### src/rtl/seg_codes_pkg.sv
// Shared 7-segment display codes, source tags and scheduler state encoding.
// Codes 0-9 are the decimal digits; letters follow from 10; 30/31 are dash/blank.
package seg_codes_pkg;

  localparam logic [4:0] CODE_A     = 5'd10;
  localparam logic [4:0] CODE_C     = 5'd12;
  localparam logic [4:0] CODE_E     = 5'd14;
  localparam logic [4:0] CODE_H     = 5'd17;
  localparam logic [4:0] CODE_L     = 5'd21;
  localparam logic [4:0] CODE_O     = 5'd24;
  localparam logic [4:0] CODE_P     = 5'd25;
  localparam logic [4:0] CODE_DASH  = 5'd30;
  localparam logic [4:0] CODE_BLANK = 5'd31;

  localparam logic [1:0] SRC_BANNER = 2'b00;
  localparam logic [1:0] SRC_STATUS = 2'b01;
  localparam logic [1:0] SRC_NOTE   = 2'b10;

  typedef enum logic [1:0] {
    ST_BANNER = 2'd0,
    ST_STATUS = 2'd1,
    ST_NOTE   = 2'd2
  } disp_state_e;

  // p3 sits in the top bits so a packed cast matches the status_digits layout.
  typedef struct packed {
    logic [4:0] p3;
    logic [4:0] p2;
    logic [4:0] p1;
    logic [4:0] p0;
  } digits_t;

  function automatic logic [4:0] banner_code(input int unsigned i);
    logic [4:0] c;
    case (i)
      0:       c = CODE_H;
      1:       c = CODE_E;
      2:       c = CODE_L;
      3:       c = CODE_L;
      4:       c = CODE_O;
      default: c = CODE_BLANK;
    endcase
    return c;
  endfunction

endpackage

### src/rtl/seg_banner_rom.sv
// Idle banner content lookup: index in, display code out.
// Purely combinational; entries past the text are blank.
module seg_banner_rom
  import seg_codes_pkg::*;
#(
  parameter int BANNER_LEN = 8,
  localparam int IW = (BANNER_LEN > 1) ? $clog2(BANNER_LEN) : 1
) (
  input  logic [IW-1:0] idx,
  output logic [4:0]    code
);

  always_comb begin
    code = banner_code(32'(idx));
  end

endmodule

### src/rtl/seg_display_sched.sv
// Owns the four digit codes of the scanned display: live note > status page > scrolling banner.
// All outputs registered (one clk from input to p*/src); hold and scroll timing run on a 1 ms tick.
module seg_display_sched
  import seg_codes_pkg::*;
#(
  parameter int TICK_DIV   = 100000,
  parameter int HOLD_MS    = 500,
  parameter int SCROLL_MS  = 300,
  parameter int BANNER_LEN = 8
) (
  input  logic        clk,
  input  logic        rst_n,
  input  logic        note_valid,
  input  logic [4:0]  note_code,
  input  logic [4:0]  note_oct,
  input  logic        status_en,
  input  logic [19:0] status_digits,
  output logic [4:0]  p0,
  output logic [4:0]  p1,
  output logic [4:0]  p2,
  output logic [4:0]  p3,
  output logic [1:0]  src,
  output logic        tick_ms
);

  localparam int DW = (TICK_DIV > 1)   ? $clog2(TICK_DIV)    : 1;
  localparam int HW = (HOLD_MS > 0)    ? $clog2(HOLD_MS + 1) : 1;
  localparam int SW = (SCROLL_MS > 1)  ? $clog2(SCROLL_MS)   : 1;
  localparam int IW = (BANNER_LEN > 1) ? $clog2(BANNER_LEN)  : 1;

  localparam logic [DW-1:0] DIV_LAST    = DW'(TICK_DIV - 1);
  localparam logic [HW-1:0] HOLD_INIT   = HW'(HOLD_MS);
  localparam logic [SW-1:0] SCROLL_LAST = SW'(SCROLL_MS - 1);
  localparam logic [IW-1:0] IDX_LAST    = IW'(BANNER_LEN - 1);

  logic [DW-1:0] div_q, div_d;
  logic          tick_q, tick_d;
  disp_state_e   state_q, state_d;
  logic [HW-1:0] hold_q, hold_d;
  logic [SW-1:0] scroll_q, scroll_d;
  logic [IW-1:0] idx_q, idx_d;
  digits_t       p_q, p_d;
  logic [1:0]    src_q, src_d;

  logic [IW-1:0] win_idx  [4];
  logic [4:0]    win_code [4];

  // Free-running ms divider; the strobe is high for the cycle after the wrap.
  always_comb begin
    tick_d = (div_q == DIV_LAST);
    div_d  = div_q + 1'b1;
    if (div_q == DIV_LAST) begin
      div_d = '0;
    end
  end

  always_comb begin
    state_d = state_q;
    hold_d  = hold_q;
    if (note_valid) begin
      state_d = ST_NOTE;
      hold_d  = HOLD_INIT;
    end else begin
      case (state_q)
        ST_NOTE: begin
          if (hold_q == '0) begin
            state_d = status_en ? ST_STATUS : ST_BANNER;
          end else if (tick_q) begin
            hold_d = hold_q - 1'b1;
          end
        end
        ST_STATUS: begin
          if (!status_en) begin
            state_d = ST_BANNER;
          end
        end
        ST_BANNER: begin
          if (status_en) begin
            state_d = ST_STATUS;
          end
        end
        default: state_d = ST_BANNER;
      endcase
    end
  end

  // Scroll position only survives while the banner stays up; any re-entry restarts at idx 0.
  always_comb begin
    scroll_d = '0;
    idx_d    = '0;
    if (state_q == ST_BANNER && state_d == ST_BANNER) begin
      scroll_d = scroll_q;
      idx_d    = idx_q;
      if (tick_q) begin
        if (scroll_q == SCROLL_LAST) begin
          scroll_d = '0;
          idx_d    = (idx_q == IDX_LAST) ? '0 : idx_q + 1'b1;
        end else begin
          scroll_d = scroll_q + 1'b1;
        end
      end
    end
  end

  for (genvar k = 0; k < 4; k++) begin : g_win
    logic [IW:0] sum;
    assign sum = {1'b0, idx_d} + (IW + 1)'(k);
    // idx < BANNER_LEN and k <= 3 <= BANNER_LEN-1, so one subtraction is a full modulo.
    assign win_idx[k] = (sum >= (IW + 1)'(BANNER_LEN)) ? IW'(sum - (IW + 1)'(BANNER_LEN))
                                                       : sum[IW-1:0];
    seg_banner_rom #(.BANNER_LEN(BANNER_LEN)) u_rom (
      .idx  (win_idx[k]),
      .code (win_code[k])
    );
  end

  always_comb begin
    p_d   = p_q;
    src_d = SRC_BANNER;
    case (state_d)
      ST_NOTE: begin
        src_d = SRC_NOTE;
        p_d.p2 = CODE_DASH;
        p_d.p3 = CODE_DASH;
        if (note_valid) begin
          p_d.p0 = note_code;
          p_d.p1 = note_oct;
        end
      end
      ST_STATUS: begin
        src_d = SRC_STATUS;
        p_d   = digits_t'(status_digits);
      end
      default: begin
        src_d  = SRC_BANNER;
        p_d.p0 = win_code[0];
        p_d.p1 = win_code[1];
        p_d.p2 = win_code[2];
        p_d.p3 = win_code[3];
      end
    endcase
  end

  always_ff @(posedge clk or negedge rst_n) begin
    if (!rst_n) begin
      div_q    <= '0;
      tick_q   <= 1'b0;
      state_q  <= ST_BANNER;
      hold_q   <= '0;
      scroll_q <= '0;
      idx_q    <= '0;
      p_q      <= {4{CODE_BLANK}};
      src_q    <= SRC_BANNER;
    end else begin
      div_q    <= div_d;
      tick_q   <= tick_d;
      state_q  <= state_d;
      hold_q   <= hold_d;
      scroll_q <= scroll_d;
      idx_q    <= idx_d;
      p_q      <= p_d;
      src_q    <= src_d;
    end
  end

  assign p0      = p_q.p0;
  assign p1      = p_q.p1;
  assign p2      = p_q.p2;
  assign p3      = p_q.p3;
  assign src     = src_q;
  assign tick_ms = tick_q;

endmodule

### config.mk
export PLATFORM = ihp-sg13g2
export DESIGN_NAME = seg_display_sched
export DESIGN_NICKNAME = d
export VERILOG_FILES = /design/src/rtl/seg_codes_pkg.sv /design/src/rtl/seg_banner_rom.sv /design/src/rtl/seg_display_sched.sv
export SDC_FILE = /design/constraint.sdc
export NUM_CORES = 1
export LEC_CHECK = 0
export BUFFER_PORTS_ARGS = -buffer_cell sg13g2_buf_2
export CORE_MARGIN = 20
export CORE_UTILIZATION = 57
export DETAILED_ROUTE_END_ITERATION = 8
export PLACE_DENSITY = 0.82
export SYNTH_ARGS = -nofsm -noshare
export SYNTH_HDL_FRONTEND = slang
export SYNTH_HIERARCHICAL = 1
export SYNTH_SLANG_ARGS = --single-unit
### constraint.sdc
create_clock -name clk -period 2 [get_ports clk]
set_input_delay 0 -clock clk [delete_from_list [all_inputs] [get_ports clk]]
set_output_delay 0 -clock clk [all_outputs]
set_load 0.03 [all_outputs]
==> results by stage, run 1 <==
Status:
- The flow ran to the end, but the final reports show violations.
- The final reports fail on max-fanout violations.

Place:
- In this run the tool buffered the top-level ports with 56 buffer cells.
- The post-placement cell count is 419.
- At the placement stage, the worst setup path has a slack of 0.246 ns.
- Once detailed placement completed, the half-perimeter wirelength came to 7700 µm.
- The congestion estimate from routability-driven global placement came to 0.482.

Yosys:
- The synthesized area per cell is 16.7 µm².
- The share of synthesized area occupied by flip-flops and latches is 50.0%.
- The synthesized netlist occupies a cell area of 5970 µm².
- The number of nets produced by synthesis is 391.
- For this run, the number of Yosys warnings is 7.
- The cell count after synthesis came out at 357.
- The total of flip-flops plus latches after synthesis is 61.
- The unique cell type count in the Yosys netlist is 34.
- Among all flip-flop cells after synthesis, the most frequent one is dfrbpq_1.

STA:
- The summed negative setup slack over all endpoints is 0 ns.
- The timing-limited maximum frequency is 533 MHz.
- Setup repair after global routing left no endpoint under its margin.
- Setup violations remaining at the end of the flow were counted as 0.
- The final critical-path setup slack is 0.123 ns.
- The final count of pins violating max slew is 0.
- In the finished design, the share of the clock period the worst path needs comes to 93.9%.
- The hold violation count in the final report is 0.
- The max-fanout violation count is 1.
- The slew of the pin with the lowest slew margin is 0.310 ns.
- The clock skew after layout is 0.00416 ns.
- The smallest clock period supported by the final layout is computed as 1.88 ns.
- The worst pin sits at a relative slew slack of 87.6%.

Hold path:
- The class of the worst hold path is in -> reg.

Worst setup path:
- The endpoint arrival time on the critical path is 2.09 ns.
- The category of the worst setup path capture point is a flip-flop.
- STA classifies the critical path startpoint as a flip-flop.
- The minimum setup slack among reg-to-reg paths is 0.12 ns.
- For this run, the slowest stage of the critical path takes 0.39 ns.
- The category of the critical setup timing path is reg -> reg.
- The number of buffer and inverter stages on the critical path is 1.
- At the worst endpoint, the required time is 2.21 ns.
- The cell with the largest stage delay on the worst path is dlygate4sd3_1.
- Traced cell by cell, the critical path runs through nand2b_1 -> or4_2 -> o21ai_1 -> xnor2_1 -> nor2_2 -> xor2_1 -> nand2b_1 -> mux2_1 -> o21ai_1 -> dlygate4sd3_1.
- Of all nets on the critical path, the largest fanout is 7.
- The critical path's top delay family is simple AND/OR/NAND/NOR gates.

Clock tree:
- The H-tree generated during clock tree synthesis spans 4 levels.
- TritonCTS created 17 clock buffers.
- After clock tree synthesis, the clock-pin slew on the worst setup and hold paths is 0.03 ns.
- The longest clock path from root to sink contains 2 buffers.
- The number of clock sinks seen by CTS is 61.
- The clock latency on the worst-skew pair is 0.33 ns.
- The root buffer cell is buf_4.
- TritonCTS built the clock tree.

Global route:
- The number of antenna violations at the first check in global routing is 0.
- Global routing used 7.80% of the available tracks across all layers.
- The total congestion overflow after global routing is 0.
- The via count of the first global-routing pass is 2,761.
- The first-pass GRT wire length is 17,300 µm.
- Entering global routing, the biggest net connects 17 pins.

Route:
- The final route contains 2,785 vias.
- The DRC marker count from the first detailed-route iteration is 165.
- The routed via count divided by cell count is 5.83.
- The average detailed-routed wire length per instance is 23.8 µm.
- The number of remaining DRC errors is 0.
- The pre-antenna-repair detailed-routing pass consisted of 4 iterations.
- The sum of routed wire length over all layers is 11,400 µm.
- The count of nets left with antenna violations once routing finished came out at 0.

Layout:
- Of the cells placed in the final design, the portion with a size suffix greater than 1 is 19.5%.
- Excluding fillers, the count of instances in the completed layout stands at 478.
- The area growth from synthesis to layout is 26.0%.
- The number of diodes added for antenna fixing is 0.
- The final net count is 511.

Die:
- The number of tapcells is 0.
- In this run the horizontal extent of the chip is 142 µm.
- The initialized floorplan defines 26 standard-cell rows.
- The die is 142 µm tall.
- The initial standard-cell utilization of the core is 59.7%.
- The floorplan die area is 20,300 µm².
- The standard cell core area is 10,000 µm².
- The count of boundary I/O pins is 57.

Power and ir drop:
- IR analysis of the VDD net gives a maximum drop of 4970 µV.
- In this run the power density over the cells is 364 nW/µm².
- The analysis attributes to cell leakage a power of 217 nW.

Job:
- The max-capacitance violation count is 0.
## tightest hold or removal path, stage by stage
cell and delay, ns:
dlygate4sd3_1 0.35, buf_2 0.07, mux2_1 0.09, nor2_1 0.03
## layer usage
metal   track usage (%)  up-vias  routed length [µm]
Metal2             21.7     1255                6530
Metal5                0        -                   0
Metal3             10.8       52                4580
Metal4                0        0                 259
Metal1                -     1478                   -
## flip-flops by register name, summed over array words and instances, names as in the netlist
signal    flops
div_q        17
hold_q        9
idx_q         3
p0            5
p1            5
p2            5
p3            5
scroll_q      9
src           2
tick_ms       1
## where the power goes
part,total [mW],switching (mW),internal [mW]
logic,0.151,0.0726,0.0782
registers,1.64,0.00525,1.63
clock network,0.948,0.341,0.606
## layout make-up
type	instances	area, µm²
Timing Repair Buffer	115	1250
Clock buffer	17	392
Sequential cell	61	2990
Multi-Input combinational cell	240	2650
Fill cell	389	2480
Inverter	42	229
Clock inverter	3	16.3
## Yosys cell counts (3+ instances only)
cell | instances | area [µm²]
and4_1 | 4 | 58.1
nor2_1 | 37 | 269
inv_1 | 42 | 229
o21ai_1 | 14 | 127
nand3_1 | 6 | 54.4
a22oi_1 | 11 | 119
nand4_1 | 15 | 163
mux2_1 | 19 | 345
xor2_1 | 16 | 232
nor4_1 | 3 | 32.7
nor2b_2 | 4 | 50.8
nor4_2 | 3 | 65.3
buf_1 | 10 | 72.6
nor3_1 | 7 | 63.5
nor2b_1 | 5 | 45.4
nand3b_1 | 6 | 76.2
xnor2_1 | 16 | 232
a21oi_1 | 10 | 90.7
nand2_1 | 19 | 138
buf_2 | 3 | 27.2
or2_1 | 6 | 54.4
dfrbpq_1 | 61 | 2990
or2_2 | 4 | 43.5
and2_1 | 4 | 36.3
nand2b_1 | 17 | 154
a21o_1 | 7 | 88.9
## cells by family after synthesis
| kind of cell | synth area share [%] |
|---|---|
| and+or+nand+nor | 23.5 |
| DFF | 50.0 |
| buffers and inverters | 5.74 |
| AOI/OAI and AO/OA | 7.13 |
| xor gates and xnor gates | 7.78 |
| muxes | 5.77 |
## worst paths after layout
kind	startpoint	end	cells past startpoint
max	scroll_q[2]	p1[0]	10
min	status_digits[17]	p3[2]	4
max reg2reg	scroll_q[2]	p1[0]	10
min reg2reg	div_q[3]	div_q[3]	1
max in group asynchronous	rst_n	scroll_q[7]	5
min in group asynchronous	rst_n	div_q[13]	2
## metrics by stage
stage                     power (mW)  utilization (%)  cell area (µm²)  hold WS [ns]
after global routing            2.81             75.2             7520         0.228
after global placement          1.76             65.1             6520         0.196
after floorplan                 1.70                -             5970        0.0970
after CTS                       2.74             74.8             7480         0.220
after detailed placement        1.76             65.1             6520         0.199
final                           2.74             75.2             7520         0.229
## placed cells by master (no fill, tap or decap), types with 14 or more instances in the layout
cell type      netlist  routed
nor2_1              37      36
xor2_1              16      16
inv_1               42      45
mux2_1              19      19
buf_1               10      22
nand4_1             15      15
buf_2                3      59
dfrbpq_1            61      61
buf_8                0      16
o21ai_1             14      14
dlygate4sd3_1        0      34
nand2_1             19      19
nand2b_1            17      16
xnor2_1             16      16
## timing repair
| item | CTS | global route |
|---|---|---|
| hold buffers | 34 | 0 |
| setup buffers | 0 | 5 |
| endpoints found under the setup margin | 0 | 3 |
| endpoints found under the hold margin | 27 | 0 |
| gates resized for setup | 0 | 2 |
(Power assumes the default switching activity.)
==> run 2: changes to the inputs <==
clock period = 1.81 ns   (was 2 ns; I/O delays follow)
==> run 2 against run 1 <==
The flow still finishes with violations (max-fanout violations). Sequential share of layout area rose by 0.21 points. Global-route usage barely moved. Die area did not move. Sequential power rose by 10%. Hold slack got worse by 0.20 ns. Critical path depth did not move. Register-to-register slack improved by 0.03 ns. Combinational power rose by 7%. First-iteration DRC count rose by 0.61%. Non-clock buffer count fell by 3. Power rose by 9.9%. Critical path type unchanged. Critical endpoint is now p3[0]. Largest power group unchanged.
==> results by stage, run 2 (synthesis results as in run 1) <==
Status:
- The flow ran to the end, but the final reports show violations.
- The checks that failed: max-fanout violations.

Power and ir drop:
- The relative contribution of sequential cells to total power is 60.2%.
- Summed over all cells, the static leakage comes to 216 nW.
- The power after layout is 3.01 mW.
- The switching component of the power is 0.451 mW.
- The power share of the combinational group is 5.3%.
- The power per cell area is 402 nW/µm².
- Cell internal power was estimated by the tool at 2.56 mW.
- The clock network fraction of total power is 34.4%.
- The worst-case vdd ir drop is 4010 µV.
- Of the total power, the share spent switching nets is 15.0%.

STA:
- The tightest slew margin relative to the limit is 88.4%.
- The hold violation count in the final report is 0.
- Setup slack closes at 0.150 ns.
- The clock skew after layout is 0.00414 ns.
- The max-fanout violation count is 1.
- The final count of pins violating max slew is 0.
- Setup repair after global routing left no endpoint under its margin.
- The worst path uses 91.7% of the clock period.
- The minimum clock period after layout is 1.66 ns.
- The timing-limited maximum frequency is 602 MHz.
- The slew of the pin with the lowest slew margin is 0.290 ns.
- The count of final setup violators is 0.
- The summed negative setup slack over all endpoints is 0 ns.

Clock tree:
- The clock slew at the register clock pins of the worst setup and hold paths is 0.03 ns.
- Counting every sink on the clock net gives 61.
- The clock latency on the worst-skew pair is 0.33 ns.
- In this run the clock root is driven by a buf_4.
- Counting along the longest clock path gives a buffer depth of 2.
- The CTS tree is built.
- The number of H-tree branching levels is 4.
- The CTS buffer count is 17.

Global route:
- Global routing used 7.79% of the available tracks.
- The maximum number of pins on one net before global-route repair is 17.
- The total congestion overflow after global routing is 0.
- The via count of the first global-routing pass was 2,772.
- The first global-routing pass estimated 17,400 µm of wire.
- The number of antenna violations at the first check in global routing came to 0.

Layout:
- Counting flops per register, the top entry is div_q.
- The number of diodes added for antenna fixing is 0.
- The final layout contains 508 nets.
- Relative to the synthesized area, the layout overhead comes to 25.3%.
- The finished layout holds 475 standard cells, fillers aside.
- The number of flip-flops in the largest register is 17.
- The top cell types in the final layout, fill and taps aside, are dfrbpq_1 (61), buf_2 (57), inv_1 (45).
- The finished cells cover 7480 µm².
- The largest registers in the layout are div_q (17), hold_q (9), scroll_q (9).
- Leaving out fill and tap cells, the most frequent cell in the layout is dfrbpq_1.
- The count of fill cells added during filler insertion is 406.
- The post-route netlist has 18.9% of its cells at a drive strength greater than 1.

Worst setup path:
- The minimum setup slack among reg-to-reg paths is 0.15 ns.
- The largest individual stage delay along the critical path comes from the cell or4_2.
- Traced cell by cell, the critical path runs through nand3_1 -> or4_2 -> nor2_1 -> xnor2_1 -> nand2b_1 -> xor2_1 -> nand2b_1 -> inv_1 -> nor3_1 -> a21oi_1.
- The endpoint arrival time on the critical path is 1.86 ns.
- For this run, the slowest stage of the critical path takes 0.30 ns.
- Counting buffers and inverters, the worst setup path is 10 cells deep.
- The path depth of the worst reg2reg path is 10.
- The startpoint of the worst register-to-register path is scroll_q[0].
- The last element of the critical path is p3[0].
- The launching instance or port of the critical path is scroll_q[0].
- Of all nets on the critical path, the largest fanout is 6.
- The category of the critical setup timing path is reg -> reg.
- STA puts the critical path data required time at 2.00 ns.
- The critical path's most frequent cell is nand2b_1.
- The cell family contributing the most delay on the critical path is simple AND/OR/NAND/NOR gates.
- STA classifies the critical path startpoint as a flip-flop.
- The category of the worst setup path capture point is a flip-flop.
- The number of buffers and inverters on the critical path is 1.
- The capture instance of the worst register-to-register path is p3[0].

Hold path:
- The path class of the tightest hold or removal check is in -> reg.

Route:
- The total length of routed Metal3 wires is 4610 µm.
- The number of detailed-route iterations in the first pass is 4.
- For this run, design rule violations remaining after detail routing come to 0.
- In the final routing, the length of wire on Metal2 measures 6220 µm.
- The highest signal layer in the routed design is Metal4.
- For this block, the routed nets add up to 11,300 µm of wire.
- The residual antenna-violating net count after detailed routing is 0.
- The average detailed-routed wire length per instance is 23.7 µm.
- In the detailed route, the total length drawn on Metal4 is 436 µm.
- The via count is 2,822.
- The routed via count divided by cell count is 5.94.
- The DRC marker count from the first detailed-route iteration is 166.

Die:
- The standard cell core area is 10,000 µm².
- The count of boundary I/O pins is 57.
- The initial standard-cell utilization of the core is 59.7%.
- The vertical die dimension is 142 µm.
- The die is 142 µm wide.
- The floorplan die area is 20,300 µm².
- The number of core rows is 26.
- The flow inserted 0 tap cells.

Place:
- Timing analysis after detailed placement gives a worst setup slack of 0.108 ns.
- Counting tap cells, the placed design contains a total of 420 instances.
- The number of buffer cells added on primary ports is 56.
- Once detailed placement completed, the half-perimeter wirelength came to 7870 µm.
- The post-placement cell area is 6520 µm².
- Routability-driven placement finished with a final weighted congestion of 0.482.

Job:
- The max-capacitance violation count is 0.
## run 2: changes by cell type in the layout (fill, tap and decap cells not counted)
cell	change
dlygate4sd3_1	-1
nand2b_1	+1
buf_2	-2
nand2b_2	-1
## run 2: worst min-delay path, delay by kind of cell
family / cells / cell delay [ns]
AND/OR/NAND/NOR: 1 / 0.18
buffers and inverters: 1 / 0.08
AO/OA/AOI/OAI: 1 / 0.06
## run 2: final cells by class
| type | instances | area (µm²) | area share [%] |
|---|---|---|---|
| flip-flops and latches | 61 | 2990 | 39.9 |
| multi-input cells | 240 | 2640 | 35.3 |
| repair buffers | 112 | 1220 | 16.2 |
| clock buffers | 17 | 392 | 5.24 |
| inverters | 42 | 229 | 3.05 |
| clock inverters | 3 | 16.3 | 0.218 |
## run 2: power groups by stage
stage,sequential [mW],clock [mW],combinational (mW)
finish,1.81,1.04,0.161
global route,1.81,1.12,0.171
CTS,1.81,1.06,0.159
detailed placement,1.83,0,0.116
global placement,1.83,0,0.114
floorplan,1.83,0,0.0470
## run 2: what timing repair did
item,CTS,global route
hold buffers,33,0
hold endpoints to repair,26,0
setup buffers,0,2
gates resized for setup,0,1
setup endpoints to repair,0,8
## run 2: through the flow
step | hold WS (ns) | util [%]
global route | 0.0304 | 74.8
detailed placement | 0.189 | 65.2
CTS | 0.0136 | 74.7
floorplan | 0.0970 | -
finish | 0.0343 | 74.8
global placement | 0.183 | 65.2
## run 2: how the worst min path moves through the flow
stage | from | endpoint | slack (ns) | depth (start not counted)
after floorplan | rst_n | div_q[0] | 0.1 | 0
after global placement | note_valid | src[0] | 0.18 | 2
after detailed placement | note_valid | src[0] | 0.19 | 2
after CTS | status_en | scroll_q[8] | 0.01 | 3
after global routing | status_en | scroll_q[8] | 0.03 | 3
final | status_en | scroll_q[8] | 0.03 | 3
## run 2: routing by layer
metal / GRT usage [%] / up-vias
Metal1: - / 1477
Metal2: 21.0 / 1257
Metal3: 11.3 / 88
Metal4: 0.117 / 0
Metal5: 0 / -
==> run 3: changes to the inputs <==
ABC_AREA = 1   (was unset)
==> run 3 against run 2 <==
The flow still finishes with violations (max-fanout violations). Power rose by 5.4%. First-iteration DRC count rose by 76%. Cell area rose by 3.1%. Highest routed layer unchanged. Fmax fell by 1.9%. Synthesized area rose by 1.8%.
==> results by stage, run 3 <==
Layout:
- The layout has 409 filler cells.
- The number of diodes added for antenna fixing is 0.
- The final net count is 578.
- The largest register by flop count is div_q.
- The library cells used most frequently in the layout, excluding fill and tap cells, are inv_1 (73), dfrbpq_1 (60), buf_2 (60).
- Across the whole layout, storage elements account for 2990 µm².
- The area of the multi-input gates is 2500 µm².
- The most frequent standard cell in the layout excluding fill and tap cells is inv_1.
- In the final layout, the registers with the most flip-flops are div_q (17), hold_q (9), scroll_q (9).
- The number of flip-flops in the largest register is 17.
- The post-route netlist has 22.9% of its cells at a drive strength greater than 1.
- The area growth from synthesis to layout is 27.0%.

Yosys:
- The share of synthesized area occupied by flip-flops and latches is 49.2%.
- The main combinational cell family by area after synthesis is simple AND/OR/NAND/NOR gates.
- The total of flip-flops plus latches after synthesis is 61.
- A synthesized cell averages 14.7 µm².
- The most frequently used cell type in the post-synthesis netlist is inv_1.
- The biggest area contributor in the post-synthesis netlist is dfrbpq_1.
- After Yosys synthesis, XOR and XNOR cells account for 3.82% of the synthesized area.
- Sorting the synthesized cells by how often they occur yields inv_1 (73), dfrbpq_1 (61), nand3_1 (48).
- The post-synthesis compound-gate area fraction is 6.42%.
- Among all flip-flop cells after synthesis, the most frequent one is dfrbpq_1.
- For this run, the number of Yosys warnings is 7.
- The area of the mapped netlist is 6080 µm².
- The simple-gate share of the synthesized area is 30.4%.
- The proportion of netlist area held by the largest area contributor is 49.2%.
- The number of different library cells used by synthesis comes to 31.
- The multiplexer share of the synthesized area is 0%.
- Counting every net in the synthesized netlist gives 446.
- By area the synthesized netlist is led by dfrbpq_1 (49%), nand3_1 (7.2%), inv_1 (6.5%), nand2_1 (5.6%), nand2_2 (3.8%).
- In the synthesized netlist, the number of instances is 412.

STA:
- The minimum clock period after layout is 1.69 ns.
- The count of final setup violators is 0.
- For the pin with the worst max-slew slack, the measured transition is 0.286 ns.
- The final critical-path setup slack is 0.118 ns.
- Static timing analysis puts the maximum clock frequency at 591 MHz.
- The clock skew after layout is 0.00503 ns.
- The fraction of the cycle the final worst path needs is 93.5%.
- The final count of pins violating max slew was 0.
- Measured against its own limit, the worst slew margin works out to 88.6%.
- For the final routed database, the setup TNS stands at 0 ns.
- The hold violation count in the final report is 0.
- The max-fanout violation count was 1.

Die:
- The vertical die dimension is 143 µm.
- 57 I/O pins were placed.
- Row generation in the floorplan step produced 26 rows.
- The die is 143 µm wide.
- The standard cell core area is 10,100 µm².
- The floorplan die area is 20,500 µm².
- The number of tapcells is 0.
- For this configuration, the core starts out at a cell density of 60.2%.

Status:
- The final reports fail on max-fanout violations.
- The flow ran to the end, but the final reports show violations.

Clock tree:
- The CTS buffer count is 17.
- The number of H-tree branching levels is 4.
- The clock latency on the worst-skew pair is 0.33 ns.
- For this design, the sink count on the clock tree is 61.
- The clock slew at the register clock pins of the worst setup and hold paths is 0.03 ns.
- TritonCTS built the clock tree.
- The root buffer cell is buf_4.
- Counting along the longest clock path gives a buffer depth of 2.

Route:
- The residual antenna-violating net count after detailed routing is 0.
- Dividing the detail-routed wire length by the instance count gives 22.7 µm.
- Summed over all layers, the routed wires come to 12,300 µm.
- The DRC marker count from the first detailed-route iteration is 292.
- The via count is 3,170.
- Dividing the detail-routed via count by the number of cells gives 5.82.
- The number of detailed-route iterations in the first pass is 4.
- The number of remaining DRC errors is 0.

Power and ir drop:
- Summed over all cells, the static leakage comes to 208 nW.
- The switching component of the power is 0.544 mW.
- The clock network fraction of total power is 33.0%.
- The share of total power dissipated in combinational logic is 8.5%.
- The switching portion of total power is 17.2%.
- In this run the power density over the cells is 411 nW/µm².
- The design draws 3.17 mW.
- Of the total power, registers draw 58.5%.
- The worst-case vdd ir drop is 6970 µV.
- The internal power is 2.63 mW.

Worst setup path:
- At the worst endpoint, the required time is 2.02 ns.
- Among cell families on the critical path, the largest total delay comes from simple AND/OR/NAND/NOR gates.
- The startpoint identified for the worst register-to-register timing path is scroll_q[7].
- In this run the critical register-to-register path is captured at p1[0].
- The critical path is of the reg -> reg type.
- The slowest stage of the critical path is the dfrbpq_2 cell.
- The number of cells on the worst reg-to-reg path is 15.
- The critical path's most frequent cell is nand3_1.
- The worst register-to-register path has a setup slack of 0.12 ns.
- The critical path goes through inv_2 -> nand4_1 -> nor3_2 -> nand3_1 -> xor2_1 -> nor2_2 -> nand2_1 -> xor2_1 -> buf_2 -> inv_4 -> nand2_2 -> nand2_2 -> nand3_1 -> nand3_1 -> nand2_1.
- The largest fanout on the critical path is 4.
- The endpoint arrival time on the critical path is 1.90 ns.
- The category of the worst setup path capture point is a flip-flop.
- The worst setup path is launched from a flip-flop.
- The number of buffer and inverter stages on the critical path is 3.
- The largest incremental delay on the critical path is 0.19 ns.

Hold path:
- The tightest min-delay check is of the in -> reg type.
- The worst min-delay path startpoint is status_digits[19].
- Along the worst hold path, the cell count comes to 3.
- The end point of the worst hold path is p3[4].

Place:
- During placement, the flow inserted port buffers numbering 56.
- The half-perimeter wire length after placement is 8560 µm.
- Routability-driven placement finished with a final weighted congestion of 0.533.
- The placement-stage worst setup slack is 0.0201 ns.

Job:
- Across the run, the number of max-cap violations was 0.

Global route:
- The via count of the first global-routing pass is 3,130.
- Across every metal layer, demand over resource in global routing totals 8.57%.
- The number of antenna violations at the first check in global routing is 0.
- Entering global routing, the biggest net connects 17 pins.
- Global routing finished with a remaining overflow of 0.
- The first-pass GRT wire length is 19,500 µm.
[run 3: changes by cell type after synthesis, moves of 8 or more]
cell / change
a22oi_1: -8
nand2b_1: -16
nor3_1: +10
nor2b_1: +11
xor2_1: -10
nand2_1: +28
nor2_1: -9
mux2_1: -19
nand2_2: +21
inv_1: +31
nand3_1: +42
[run 3: kinds of logic after synthesis]
kind of cell | count (synthesis)
AO/OA/AOI/OAI | 40
XOR/XNOR | 16
buffers and inverters | 90
flip-flops | 61
AND/OR/NAND/NOR | 205
[run 3: how the worst max path moves through the flow]
stage,from,end,cells after the start
floorplan,src[1],p1[0],13
global placement,scroll_q[7],p1[1],13
detailed placement,scroll_q[7],p1[1],13
CTS,scroll_q[7],p1[1],13
global route,div_q[0],div_q[15],9
finish,scroll_q[7],p1[0],15
[run 3: area by class of cell]
class                      instances  area share, %
timing repair buffer             122           16.9
inverter                          81           6.72
clock buffer                      17           5.08
multi-input combinational        261           32.4
clock inverter                     3          0.212
sequential                        61           38.7
[run 3: per-stage QoR]
stage / utilization [%] / hold slack [ns] / instance area (µm²) / std cells
after floorplan: - / 0.0669 / 6090 / 412
after global placement: 66.4 / 0.134 / 6700 / 488
after detailed placement: 66.4 / 0.140 / 6700 / 488
after CTS: 75.8 / 0.150 / 7650 / 541
after global routing: 76.4 / 0.147 / 7720 / 545
final: 76.4 / 0.172 / 7720 / 545
[run 3: layer usage]
layer	up-vias	routed length [µm]	track usage [%]	share of wire, %
Metal1	1635	-	-	-
Metal2	1433	7340	24.1	59
Metal3	102	4460	11.7	36
Metal4	0	551	0	4.5
Metal5	-	0	0	0
[run 3: power groups by stage]
stage | clock, mW | combinational, mW | sequential (mW)
2_1_floorplan | 0 | 0.117 | 1.87
4_1_cts | 1.06 | 0.262 | 1.85
3_5_place_dp | 0 | 0.218 | 1.87
3_3_place_gp | 0 | 0.214 | 1.87
5_1_grt | 1.12 | 0.289 | 1.86
6_report | 1.05 | 0.269 | 1.86
[run 3: worst min-delay path, stage by stage]
cell and delay [ns]:
dlygate4sd3_1 0.35, buf_2 0.08, a21oi_2 0.05
[run 3: what timing repair did]
item,4_1_cts,5_1_grt
hold buffers,33,0
endpoints found under the setup margin,0,18
setup buffers,0,4
gates resized for setup,0,7
endpoints found under the hold margin,25,0
